### config.mk
export PLATFORM = ihp-sg13g2
export DESIGN_NAME = wr_full_gen
export DESIGN_NICKNAME = d
export VERILOG_FILES = /design/src/rtl/fifo_pkg.sv /design/src/rtl/ptr_sync.sv /design/src/rtl/wr_full_gen.sv
export SDC_FILE = /design/constraint.sdc
export NUM_CORES = 1
export LEC_CHECK = 0
export BUFFER_PORTS_ARGS = -buffer_cell sg13g2_buf_2
export CORE_AREA = 18 18 81 84
export CTS_CLUSTER_DIAMETER = 30
export DETAILED_ROUTE_END_ITERATION = 12
export DIE_AREA = 0 0 99 102
export PLACE_DENSITY = 0.75
export SLEW_MARGIN = 20
export SYNTH_ARGS = -nofsm -noshare
export SYNTH_HDL_FRONTEND = slang
export SYNTH_SLANG_ARGS = --single-unit
### constraint.sdc
create_clock -name wr_clk -period 1.1 [get_ports wr_clk]
set_input_delay 0.11 -clock wr_clk [delete_from_list [all_inputs] [get_ports wr_clk]]
set_output_delay 0.11 -clock wr_clk [all_outputs]
set_load 0.01 [all_outputs]
### src/rtl/fifo_pkg.sv
// Shared FIFO constants and pointer code conversions, used by both the
// write-side and read-side flag generators.
package fifo_pkg;

  localparam int ADDR_WIDTH_DEF = 4;
  localparam int DEPTH_DEF      = 1 << ADDR_WIDTH_DEF;

  function automatic logic [31:0] bin2gray(input logic [31:0] b);
    return b ^ (b >> 1);
  endfunction

  // Callers zero-extend narrower pointers; leading zeros decode to zeros.
  function automatic logic [31:0] gray2bin(input logic [31:0] g);
    logic [31:0] b;
    b[31] = g[31];
    for (int i = 30; i >= 0; i--) b[i] = b[i+1] ^ g[i];
    return b;
  endfunction

endpackage

### src/rtl/ptr_sync.sv
// Multi-flop synchronizer for a Gray-coded pointer crossing into this domain.
module ptr_sync #(
  parameter int WIDTH  = 5,
  parameter int STAGES = 2
) (
  input  logic             i_clk,
  input  logic             i_rst_n,
  input  logic [WIDTH-1:0] i_d,
  output logic [WIDTH-1:0] o_q
);

  logic [STAGES-1:0][WIDTH-1:0] r_sync;

  always_ff @(posedge i_clk) begin
    if (!i_rst_n) begin
      r_sync <= '0;
    end else begin
      r_sync[0] <= i_d;
      for (int s = 1; s < STAGES; s++) r_sync[s] <= r_sync[s-1];
    end
  end

  assign o_q = r_sync[STAGES-1];

endmodule

### src/rtl/wr_full_gen.sv
// Write-side flag generator: Gray write pointer export, full, occupancy,
// almost-full and sticky overflow, against a synchronized read pointer.
module wr_full_gen
  import fifo_pkg::*;
#(
  parameter int DEPTH        = DEPTH_DEF,
  parameter int ADDR_WIDTH   = ADDR_WIDTH_DEF,
  parameter int SYNC_STAGES  = 2,
  parameter int AFULL_THRESH = 12
) (
  input  logic                wr_clk,
  input  logic                rst_n,
  input  logic [ADDR_WIDTH:0] wr_ptr_ext,
  input  logic                wr_en_sys,
  input  logic [ADDR_WIDTH:0] rd_ptr_gray,
  output logic [ADDR_WIDTH:0] wr_ptr_gray,
  output logic                full,
  output logic                almost_full,
  output logic [ADDR_WIDTH:0] wr_level,
  output logic                overflow_err
);

  localparam int PW = ADDR_WIDTH + 1;

  logic [31:0]           w_wr_gray32;
  logic [31:0]           w_rd_bin32;
  logic [ADDR_WIDTH:0]   w_wr_gray;
  logic [ADDR_WIDTH:0]   w_rd_gray_sync;
  logic [ADDR_WIDTH:0]   w_rd_bin_sync;
  logic [ADDR_WIDTH:0]   w_full_cmp;
  logic [ADDR_WIDTH:0]   r_wr_gray;
  logic                  r_afull;
  logic                  r_ovf;

  ptr_sync #(
    .WIDTH  (PW),
    .STAGES (SYNC_STAGES)
  ) u_rd_sync (
    .i_clk   (wr_clk),
    .i_rst_n (rst_n),
    .i_d     (rd_ptr_gray),
    .o_q     (w_rd_gray_sync)
  );

  assign w_wr_gray32   = bin2gray(32'(wr_ptr_ext));
  assign w_wr_gray     = w_wr_gray32[ADDR_WIDTH:0];
  assign w_rd_bin32    = gray2bin(32'(w_rd_gray_sync));
  assign w_rd_bin_sync = w_rd_bin32[ADDR_WIDTH:0];

  // Full when write is exactly one lap ahead: in Gray that is the top two
  // bits inverted, the rest equal.
  assign w_full_cmp = {~w_rd_gray_sync[ADDR_WIDTH:ADDR_WIDTH-1],
                       w_rd_gray_sync[ADDR_WIDTH-2:0]};
  assign full       = (w_wr_gray == w_full_cmp);
  assign wr_level   = wr_ptr_ext - w_rd_bin_sync;

  always_ff @(posedge wr_clk) begin
    if (!rst_n) begin
      r_wr_gray <= '0;
      r_afull   <= 1'b0;
      r_ovf     <= 1'b0;
    end else begin
      r_wr_gray <= w_wr_gray;
      r_afull   <= (wr_level >= PW'(AFULL_THRESH));
      if (full && wr_en_sys) r_ovf <= 1'b1;
    end
  end

  assign wr_ptr_gray  = r_wr_gray;
  assign almost_full  = r_afull;
  assign overflow_err = r_ovf;

endmodule

==> qor.csv, run 1 <==
stage,metric,value,unit
status,status,"complete, but fails checks",
status,failing checks,negative setup slack,
flow_run,Max Cap Viol,0,
power,peak supply drop,6.11,mV
sta,Slew @ Worst Pin,0.189,ns
synthesis,sequential area share after synthesis,44.5,%
synthesis,largest cells by area after synthesis,"dfrbpq_1 (44%), xnor2_1 (9.3%), and2_1 (5.8%)",
sta,Max Clk Rate,781,MHz
clock_network,CTS tree,built,
setup_path,Setup CP Type,reg -> out,
synthesis,"Avg Cell Area, Syn",16.4,um^2
sta,Slew Limit Fails,0,
synthesis,"Distinct cells, synth",24,
sta,max-fanout violation count,0,
sta,RSZ-0062 raised after global routing,yes,
clock_network,hold_buf cts,0,
synthesis,Gate Count Post-Synth,114,
grt,largest net degree at the start of global routing,9,
grt,total track usage,4.76,%
clock_network,total CTS buffers,5,
grt,initial antenna violation count,0,
route,wire length per cell,17.4,um
route,routed wire length,3.18,mm
placement,GPL Wtd Cong,0.466,
route,Pre-antenna DRT Iters,4,
placement,Port Buffers,25,
setup_path,Worst setup EP type,output pin,
sta,min Tclk post-route,1.28,ns
die,Tap Cells,0,
sta,final worst-path cycle share,116,%
clock_network,"CTS clk-pin slew, worst paths",0.06,ns
route,Detailed Route Iter0 Violations,61,
sta,Worst Hold Slack,0.0641,ns
final_layout,fin cells,183,
grt,global-route wire length before repair,5.23,mm
die,Ports,26,
die,die width,99,um
sta,Fin. Hold Viols,0,
grt,number of global-route vias before repair,874,
final_layout,Sequential cell area,838,um^2
power,PD cells,562,nW/um^2
clock_network,clock buffer depth,2,
grt,total grt overflow,0,
clock_network,Worst-Skew Late Latency,0.19,ns
clock_network,Sink Count,17,
sta,worst setup margin,-0.181,ns
clock_network,root buffer cell,buf_2,
synthesis,Synth Register Bits,17,
die,Starting Density,46.7,%
setup_path,crit path max fanout,4,
synthesis,yosys warns,1,
route,vias,855,
synthesis,Synth top area share,44.5,%
final_layout,share of layout cells above drive strength 1,24.0,%
setup_path,CP Data Required Time,0.99,ns
synthesis,largest area contributor in the netlist,dfrbpq_1,
die,DIE HEIGHT,102,um
final_layout,Area Growth Syn to Fin,29.7,%
final_layout,fin area,2430,um^2
die,die area,10100,um^2
clock_network,# H-tree levels,2,
route,Vias/cell,4.67,
sta,clock tree skew after final layout,0.00817,ns
placement,DP Wirelength,2.43,mm
die,Core ar.,4010,um^2
power,Leakage Power,111,nW
final_layout,fin nets,195,
synthesis,Post-synth top flop,dfrbpq_1,
sta,"Setup violations, final",7,
die,FP Rows,17,
worst_hold_path,hold path depth,2,
setup_path,R2R Setup Slk,-0.01,ns
setup_path,Critical Path AT,1.17,ns
final_layout,Fillers,220,
worst_hold_path,Hold WC Path Type,in -> reg,
route,Remaining DRCs,0,
setup_path,depth of the most critical reg-to-reg path,7,
synthesis,Mapped Area,1870,um^2
setup_path,Worst Setup Start Kind,flop,
final_layout,Antenna Cells,0,
placement,placed cell area,2290,um^2
sta,relative slew slack,92.5,%
final_layout,area of the multi-input gates,963,um^2
placement,Placed Cells,168,
route,antenna-violating nets left,0,
state kept, by name, summed over array words and instances (netlist names):
signal	flops
wr_ptr_gray	5
almost_full	1
u_rd_sync.o_q	5
overflow_err	1
u_rd_sync.r_sync	5
cell usage in the layout, fill, tap and decap left out:
cell type	n
a21o_1	2
a21o_2	1
a21oi_1	2
a21oi_2	3
a221oi_1	3
a22oi_1	3
and2_1	12
buf_1	22
buf_2	33
dfrbpq_1	14
dfrbpq_2	3
inv_1	8
mux2_1	4
mux2_2	2
nand2_1	3
nand2b_1	5
nand3_1	1
nand3b_1	1
nor2_1	11
nor2_2	1
nor2b_1	6
nor2b_2	1
o21ai_1	7
or2_1	1
or3_1	1
tiehi	17
xnor2_1	12
xor2_1	4
timing repair:
item                       in CTS  in global routing
pin swaps                       7                  7
hold endpoints to repair        0                  0
setup endpoints to repair       6                  8
setup buffers                   8                 14
gates resized for setup         4                  4
cloned                          0                  0
cell families after synthesis:
group                  share of synthesized area [%]
AND/OR/NAND/NOR                                 19.8
AO/OA/AOI/OAI                                   11.9
flip-flops                                      44.5
XOR/XNOR                                        12.4
buffers and inverters                           5.04
multiplexers                                    6.01
other                                          0.388
Yosys cell counts (2+ instances only):
cell type,instances
o21ai_1,7
buf_4,2
xor2_1,4
nand2_1,3
mux2_2,2
dfrbpq_1,17
buf_1,2
a21o_1,3
nor2b_1,7
a221oi_1,3
inv_1,5
nor2_1,12
nand2b_1,5
xnor2_1,12
mux2_1,4
a21oi_1,5
and2_1,12
a22oi_1,3
metrics by stage:
| step | power, mW | TNS [ns] | util [%] | setup slack (ns) |
|---|---|---|---|---|
| 3_3_place_gp | 1.12 | 0 | 57.0 | 0.0174 |
| 6_report | 1.36 | -0.821 | 60.5 | -0.181 |
| 4_1_cts | 1.37 | -0.929 | 60.4 | -0.223 |
| 2_1_floorplan | 1.04 | -0.115 | - | -0.0528 |
| 3_5_place_dp | 1.12 | -0.0457 | 57.0 | -0.0264 |
| 5_1_grt | 1.44 | -1.61 | 60.5 | -0.316 |
worst paths after layout:
kind                            start                   to
setup / recovery     u_rd_sync.o_q[0]          wr_level[4]
hold / removal         rd_ptr_gray[0]  u_rd_sync.r_sync[0]
setup reg to reg     u_rd_sync.o_q[3]          almost_full
hold reg to reg   u_rd_sync.r_sync[0]     u_rd_sync.o_q[0]
power breakdown:
part / switching, mW / internal, mW
sequential: 0.00768 / 0.871
clock: 0.137 / 0.0982
combinational: 0.122 / 0.128
total: 0.266 / 1.10
worst max-delay path, cell delays in order, from the launching register on:
cell      delay (ns)
dfrbpq_2        0.20
o21ai_1         0.11
a21o_2          0.16
nand2b_1        0.07
a221oi_1        0.20
xnor2_1         0.13
buf_2           0.11
routing by layer:
| metal | wire length (um) | global-route usage, % | share of wire (%) |
|---|---|---|---|
| Metal4 | 80 | 0 | 2.5 |
| Metal5 | 0 | 0 | 0 |
| Metal3 | 1080 | 6.06 | 34 |
| Metal2 | 2020 | 13.8 | 64 |
area by class of cell:
| type | count | area share (%) |
|---|---|---|
| Clock inverter | 3 | 0.673 |
| Tie cell | 17 | 5.08 |
| Sequential cell | 17 | 34.5 |
| Timing Repair Buffer | 50 | 17.0 |
| Clock buffer | 5 | 1.87 |
| Inverter | 5 | 1.12 |
| Multi-Input combinational cell | 86 | 39.7 |
No activity file was read; power rests on OpenSTA's default activity.
==> inputs of run 2 (changes only) <==
--- a/config.mk
+++ b/config.mk
@@ -6,11 +6,9 @@
 export NUM_CORES = 1
 export LEC_CHECK = 0
 export BUFFER_PORTS_ARGS = -buffer_cell sg13g2_buf_2
-export CORE_AREA = 18 18 81 84
+export CORE_UTILIZATION = 35
 export CTS_CLUSTER_DIAMETER = 30
 export DETAILED_ROUTE_END_ITERATION = 12
-export DIE_AREA = 0 0 99 102
-export PLACE_DENSITY = 0.75
 export SLEW_MARGIN = 20
 export SYNTH_ARGS = -nofsm -noshare
 export SYNTH_HDL_FRONTEND = slang
==> qor.csv, run 2 (synthesis gave the netlist of run 1 again) <==
stage,metric,value,unit
status,status,"complete, but fails checks",
status,failing checks,negative setup slack,
sta,max-fanout violation count,0,
setup_path,CP Data Required Time,0.99,ns
placement,Port Buffers,25,
route,Detailed Route Iter0 Violations,79,
placement,DP Wirelength,2.58,mm
power,peak supply drop,5.41,mV
sta,min Tclk post-route,1.27,ns
die,die width,108,um
setup_path,Worst Setup Start Kind,flop,
route,Vias/cell,4.69,
route,routed wire length,3.31,mm
route,wire length per cell,17.5,um
final_layout,Antenna Cells,0,
route,vias,887,
setup_path,crit-path cells,"xnor2_1, xnor2_1, xnor2_1, a21oi_1, xor2_1, buf_2",
placement,GPL Wtd Cong,0.491,
final_layout,fin nets,201,
sta,Slew Limit Fails,0,
clock_network,Sink Count,17,
route,Remaining DRCs,0,
setup_path,Critical Path AT,1.16,ns
final_layout,fin area,2490,um^2
grt,initial antenna violation count,0,
setup_path,most frequent CP cell,xnor2_1,
power,total chip power,1.47,mW
die,Core ar.,4930,um^2
power,switching power,0.287,mW
power,Flop pwr share,60.0,%
clock_network,hold_buf cts,0,
sta,"Setup violations, final",7,
final_layout,"commonest non-fill, non-tap cell in the layout",buf_1,
setup_path,Setup CP Type,reg -> out,
placement,placed cell area,2290,um^2
sta,Fin. Hold Viols,0,
setup_path,Worst setup EP type,output pin,
sta,final worst-path cycle share,116,%
grt,number of global-route vias before repair,875,
power,combinational cell fraction of total power,17.4,%
sta,clock tree skew after final layout,0.00611,ns
clock_network,# H-tree levels,2,
sta,relative slew slack,92.6,%
sta,RSZ-0062 raised after global routing,yes,
die,Starting Density,38.0,%
sta,setup_tns,-0.891,ns
sta,Max Clk Rate,785,MHz
power,clock network power share,22.6,%
grt,global-route wire length before repair,5.36,mm
grt,largest net degree at the start of global routing,9,
clock_network,CTS tree,built,
sta,Worst Hold Slack,0.0679,ns
final_layout,"commonest non-fill, non-tap cells in the layout","buf_1 (29), buf_2 (27), tiehi (17), dfrbpq_1 (14)",
final_layout,"Core Util, Final",50.5,%
power,Int Pwr,1.18,mW
final_layout,share of layout cells above drive strength 1,22.2,%
setup_path,Critical-path top delay cell,dfrbpq_2,
power,Net Sw Frac,19.5,%
die,Ports,26,
die,FP Rows,18,
flow_run,Max Cap Viol,0,
die,DIE HEIGHT,108,um
clock_network,total CTS buffers,5,
grt,total grt overflow,0,
die,die area,11700,um^2
final_layout,Area Growth Syn to Fin,33.0,%
route,Pre-antenna DRT Iters,4,
clock_network,"CTS clk-pin slew, worst paths",0.04,ns
clock_network,Worst-Skew Late Latency,0.19,ns
route,antenna-violating nets left,0,
power,PD cells,589,nW/um^2
sta,Slew @ Worst Pin,0.186,ns
setup_path,crit path max fanout,3,
setup_path,Crit path largest cell delay,0.19,ns
clock_network,root buffer cell,buf_4,
grt,total track usage,4.16,%
power,Leakage Power,163,nW
worst_hold_path,Hold WC Path Type,in -> reg,
die,Tap Cells,0,
clock_network,clock buffer depth,2,
sta,worst setup margin,-0.174,ns
## run 2: final timing paths
check	from	to	slack [ns]	cells past startpoint
max	u_rd_sync.o_q[4]	wr_level[1]	-0.17	6
min	rd_ptr_gray[0]	u_rd_sync.r_sync[0]	0.07	2
max reg2reg	u_rd_sync.o_q[4]	almost_full	-0.12	9
min reg2reg	u_rd_sync.r_sync[1]	u_rd_sync.o_q[1]	0.26	1
## run 2: metrics by stage
stage               cells  setup slack [ns]
floorplan             130           -0.0528
global placement      169            0.0143
detailed placement    169           -0.0198
CTS                   187            -0.206
global route          189            -0.274
finish                189            -0.174
## run 2: critical path, delay by kind of cell, from the launching register on
family | cells | cell delay, ns
DFF | 1 | 0.19
AOI/OAI and AO/OA | 1 | 0.11
buffers and inverters | 1 | 0.10
xor gates and xnor gates | 4 | 0.59
## run 2: layout make-up
| class | count | area (um^2) |
|---|---|---|
| Fill cell | 300 | 2440 |
| Multi-Input combinational cell | 86 | 958 |
| Sequential cell | 17 | 838 |
| Timing Repair Buffer | 56 | 455 |
| Tie cell | 17 | 123 |
| Clock buffer | 5 | 72.6 |
| Inverter | 5 | 27.2 |
| Clock inverter | 3 | 16.3 |
## run 2: metal layers
metal | wire, um | track usage, % | vias up
Metal1 | - | - | 523
Metal2 | 1930 | 11.7 | 333
Metal3 | 1230 | 5.78 | 29
Metal4 | 144 | 0 | 2
Metal5 | 8 | 0 | -
## run 2: power groups by stage
stage	sequential, mW	clock (mW)	combinational (mW)
after CTS	0.881	0.346	0.254
after global routing	0.882	0.376	0.284
after floorplan	0.894	0	0.145
final	0.881	0.331	0.256
after global placement	0.889	0	0.231
after detailed placement	0.890	0	0.236
## run 2: repair_timing
item,CTS,global route
pin swaps,8,6
setup endpoints to repair,6,8
gates resized for setup,6,2
setup buffers,10,4
==> inputs of run 3 (changes only) <==
--- a/config.mk
+++ b/config.mk
@@ -9,6 +9,7 @@
 export CORE_UTILIZATION = 35
 export CTS_CLUSTER_DIAMETER = 30
 export DETAILED_ROUTE_END_ITERATION = 12
+export REMOVE_ABC_BUFFERS = 1
 export SLEW_MARGIN = 20
 export SYNTH_ARGS = -nofsm -noshare
 export SYNTH_HDL_FRONTEND = slang
==> qor.csv, run 3 (synthesis gave the netlist of run 1 again) <==
stage,metric,value,unit
placement,placed cell area,2280,um^2
power,PD cells,587,nW/um^2
grt,GR peak layer,Metal2,
clock_network,# H-tree levels,2,
clock_network,"CTS clk-pin slew, worst paths",0.04,ns
setup_path,CP Data Required Time,0.99,ns
clock_network,Worst-Skew Late Latency,0.18,ns
die,Core ar.,4930,um^2
final_layout,share of layout cells above drive strength 1,23.4,%
sta,worst setup margin,-0.212,ns
status,status,"complete, but fails checks",
worst_hold_path,hold path start,rd_ptr_gray[0],
route,vias,891,
final_layout,"commonest non-fill, non-tap cell in the layout",buf_2,
die,FP Rows,18,
worst_hold_path,Hold WC Path Type,in -> reg,
placement,GPL Wtd Cong,0.486,
route,Pre-antenna DRT Iters,4,
grt,Metal2 usage,11.5,%
clock_network,clock buffer depth,2,
sta,min Tclk post-route,1.31,ns
route,Remaining DRCs,0,
die,die area,11700,um^2
placement,Placed Cells,168,
sta,RSZ-0062 raised after global routing,yes,
flow_run,Max Cap Viol,0,
route,Metal3 wire len,1.32,mm
placement,DP Wirelength,2.57,mm
power,Leakage Power,164,nW
setup_path,Critical Path AT,1.20,ns
final_layout,fin nets,200,
final_layout,Antenna Cells,0,
setup_path,reg-to-reg startpoint,u_rd_sync.o_q[3],
route,routed wire length,3.37,mm
clock_network,total CTS buffers,5,
sta,final worst-path cycle share,119,%
clock_network,Sink Count,17,
sta,Slew Limit Fails,0,
sta,Fin. Hold Viols,0,
setup_path,crit path max fanout,3,
sta,clock tree skew after final layout,0.00138,ns
sta,"Setup violations, final",7,
route,Vias/cell,4.74,
power,peak supply drop,4.31,mV
die,Ports,26,
die,die width,108,um
setup_path,Worst Setup Start Kind,flop,
grt,largest net degree at the start of global routing,9,
grt,global-route wire length before repair,5.50,mm
route,Metal2 wire length,1.99,mm
sta,max-fanout violation count,0,
route,Detailed Route Iter0 Violations,43,
final_layout,area of the multi-input gates,963,um^2
route,WL Metal4,58,um
route,wire length per cell,17.9,um
grt,routing usage on Metal3,6.11,%
clock_network,CTS tree,built,
clock_network,hold_buf cts,0,
sta,Max Clk Rate,762,MHz
final_layout,"commonest non-fill, non-tap cells in the layout","buf_2 (28), buf_1 (27), tiehi (17), dfrbpq_1 (14)",
die,Starting Density,38.0,%
placement,Port Buffers,25,
final_layout,"Core Util, Final",50.5,%
grt,total track usage,4.23,%
grt,initial antenna violation count,0,
grt,Metal4 Use GR,0,%
die,DIE HEIGHT,108,um
final_layout,fin cells,188,
power,total chip power,1.46,mW
status,failing checks,negative setup slack,
sta,relative slew slack,93.2,%
clock_network,root buffer cell,buf_4,
route,antenna-violating nets left,0,
setup_path,crit path launch,u_rd_sync.o_q[3],
die,Tap Cells,0,
sta,Slew @ Worst Pin,0.170,ns
final_layout,Area Growth Syn to Fin,33.0,%
setup_path,Setup CP Type,reg -> out,
final_layout,fin area,2490,um^2
setup_path,Worst setup EP type,output pin,
final_layout,Sequential cell area,838,um^2
grt,number of global-route vias before repair,907,
final_layout,Fillers,296,
grt,total grt overflow,0,
-- run 3: cell types whose count changed in the layout (fill, tap and decap cells not counted), sizes merged --
cell / delta
buf: -1
-- run 3: metrics by stage --
stage	hold WS, ns	setup TNS [ns]	setup slack [ns]
final	0.0733	-1.13	-0.212
after global routing	0.0618	-1.88	-0.324
after CTS	0.0681	-1.10	-0.199
after detailed placement	0.252	-0.0114	-0.00812
after global placement	0.251	0	0.0125
after floorplan	0.197	-0.193	-0.0824
-- run 3: routing by layer --
metal / share of wire (%) / vias to the layer above
Metal5: 0 / -
Metal4: 1.7 / 0
Metal3: 39 / 12
Metal2: 59 / 358
Metal1: - / 521
-- run 3: power by group --
part | switching, mW | internal [mW]
sequential | 0.00767 | 0.874
clock | 0.145 | 0.175
combinational | 0.126 | 0.134
-- run 3: worst max-delay path, cell delays in order (launching register included) --
cell and delay, ns:
dfrbpq_2 0.19, xnor2_1 0.13, xnor2_1 0.18, nor2_1 0.06
a221oi_1 0.12, buf_1 0.12, xor2_1 0.11, buf_2 0.10
-- run 3: path summary, 6_finish.rpt --
kind                          to  depth (start not counted)  slack, ns
max                  wr_level[2]                          7      -0.21
min          u_rd_sync.r_sync[0]                          2       0.07
max reg2reg          almost_full                         10      -0.17
min reg2reg     u_rd_sync.o_q[4]                          1       0.26
-- run 3: layout make-up --
| type | instances | area share (%) |
|---|---|---|
| Clock inverter | 3 | 0.655 |
| Inverter | 5 | 1.09 |
| Clock buffer | 5 | 2.91 |
| Multi-Input combinational cell | 86 | 38.7 |
| Tie cell | 17 | 4.95 |
| Timing Repair Buffer | 55 | 18.1 |
| Sequential cell | 17 | 33.6 |
-- run 3: timing repair --
item | CTS | global route
setup buffers | 11 | 1
pin swaps | 7 | 8
gates resized for setup | 3 | 6
setup endpoints to repair | 7 | 8
endpoints found under the hold margin | 0 | 0
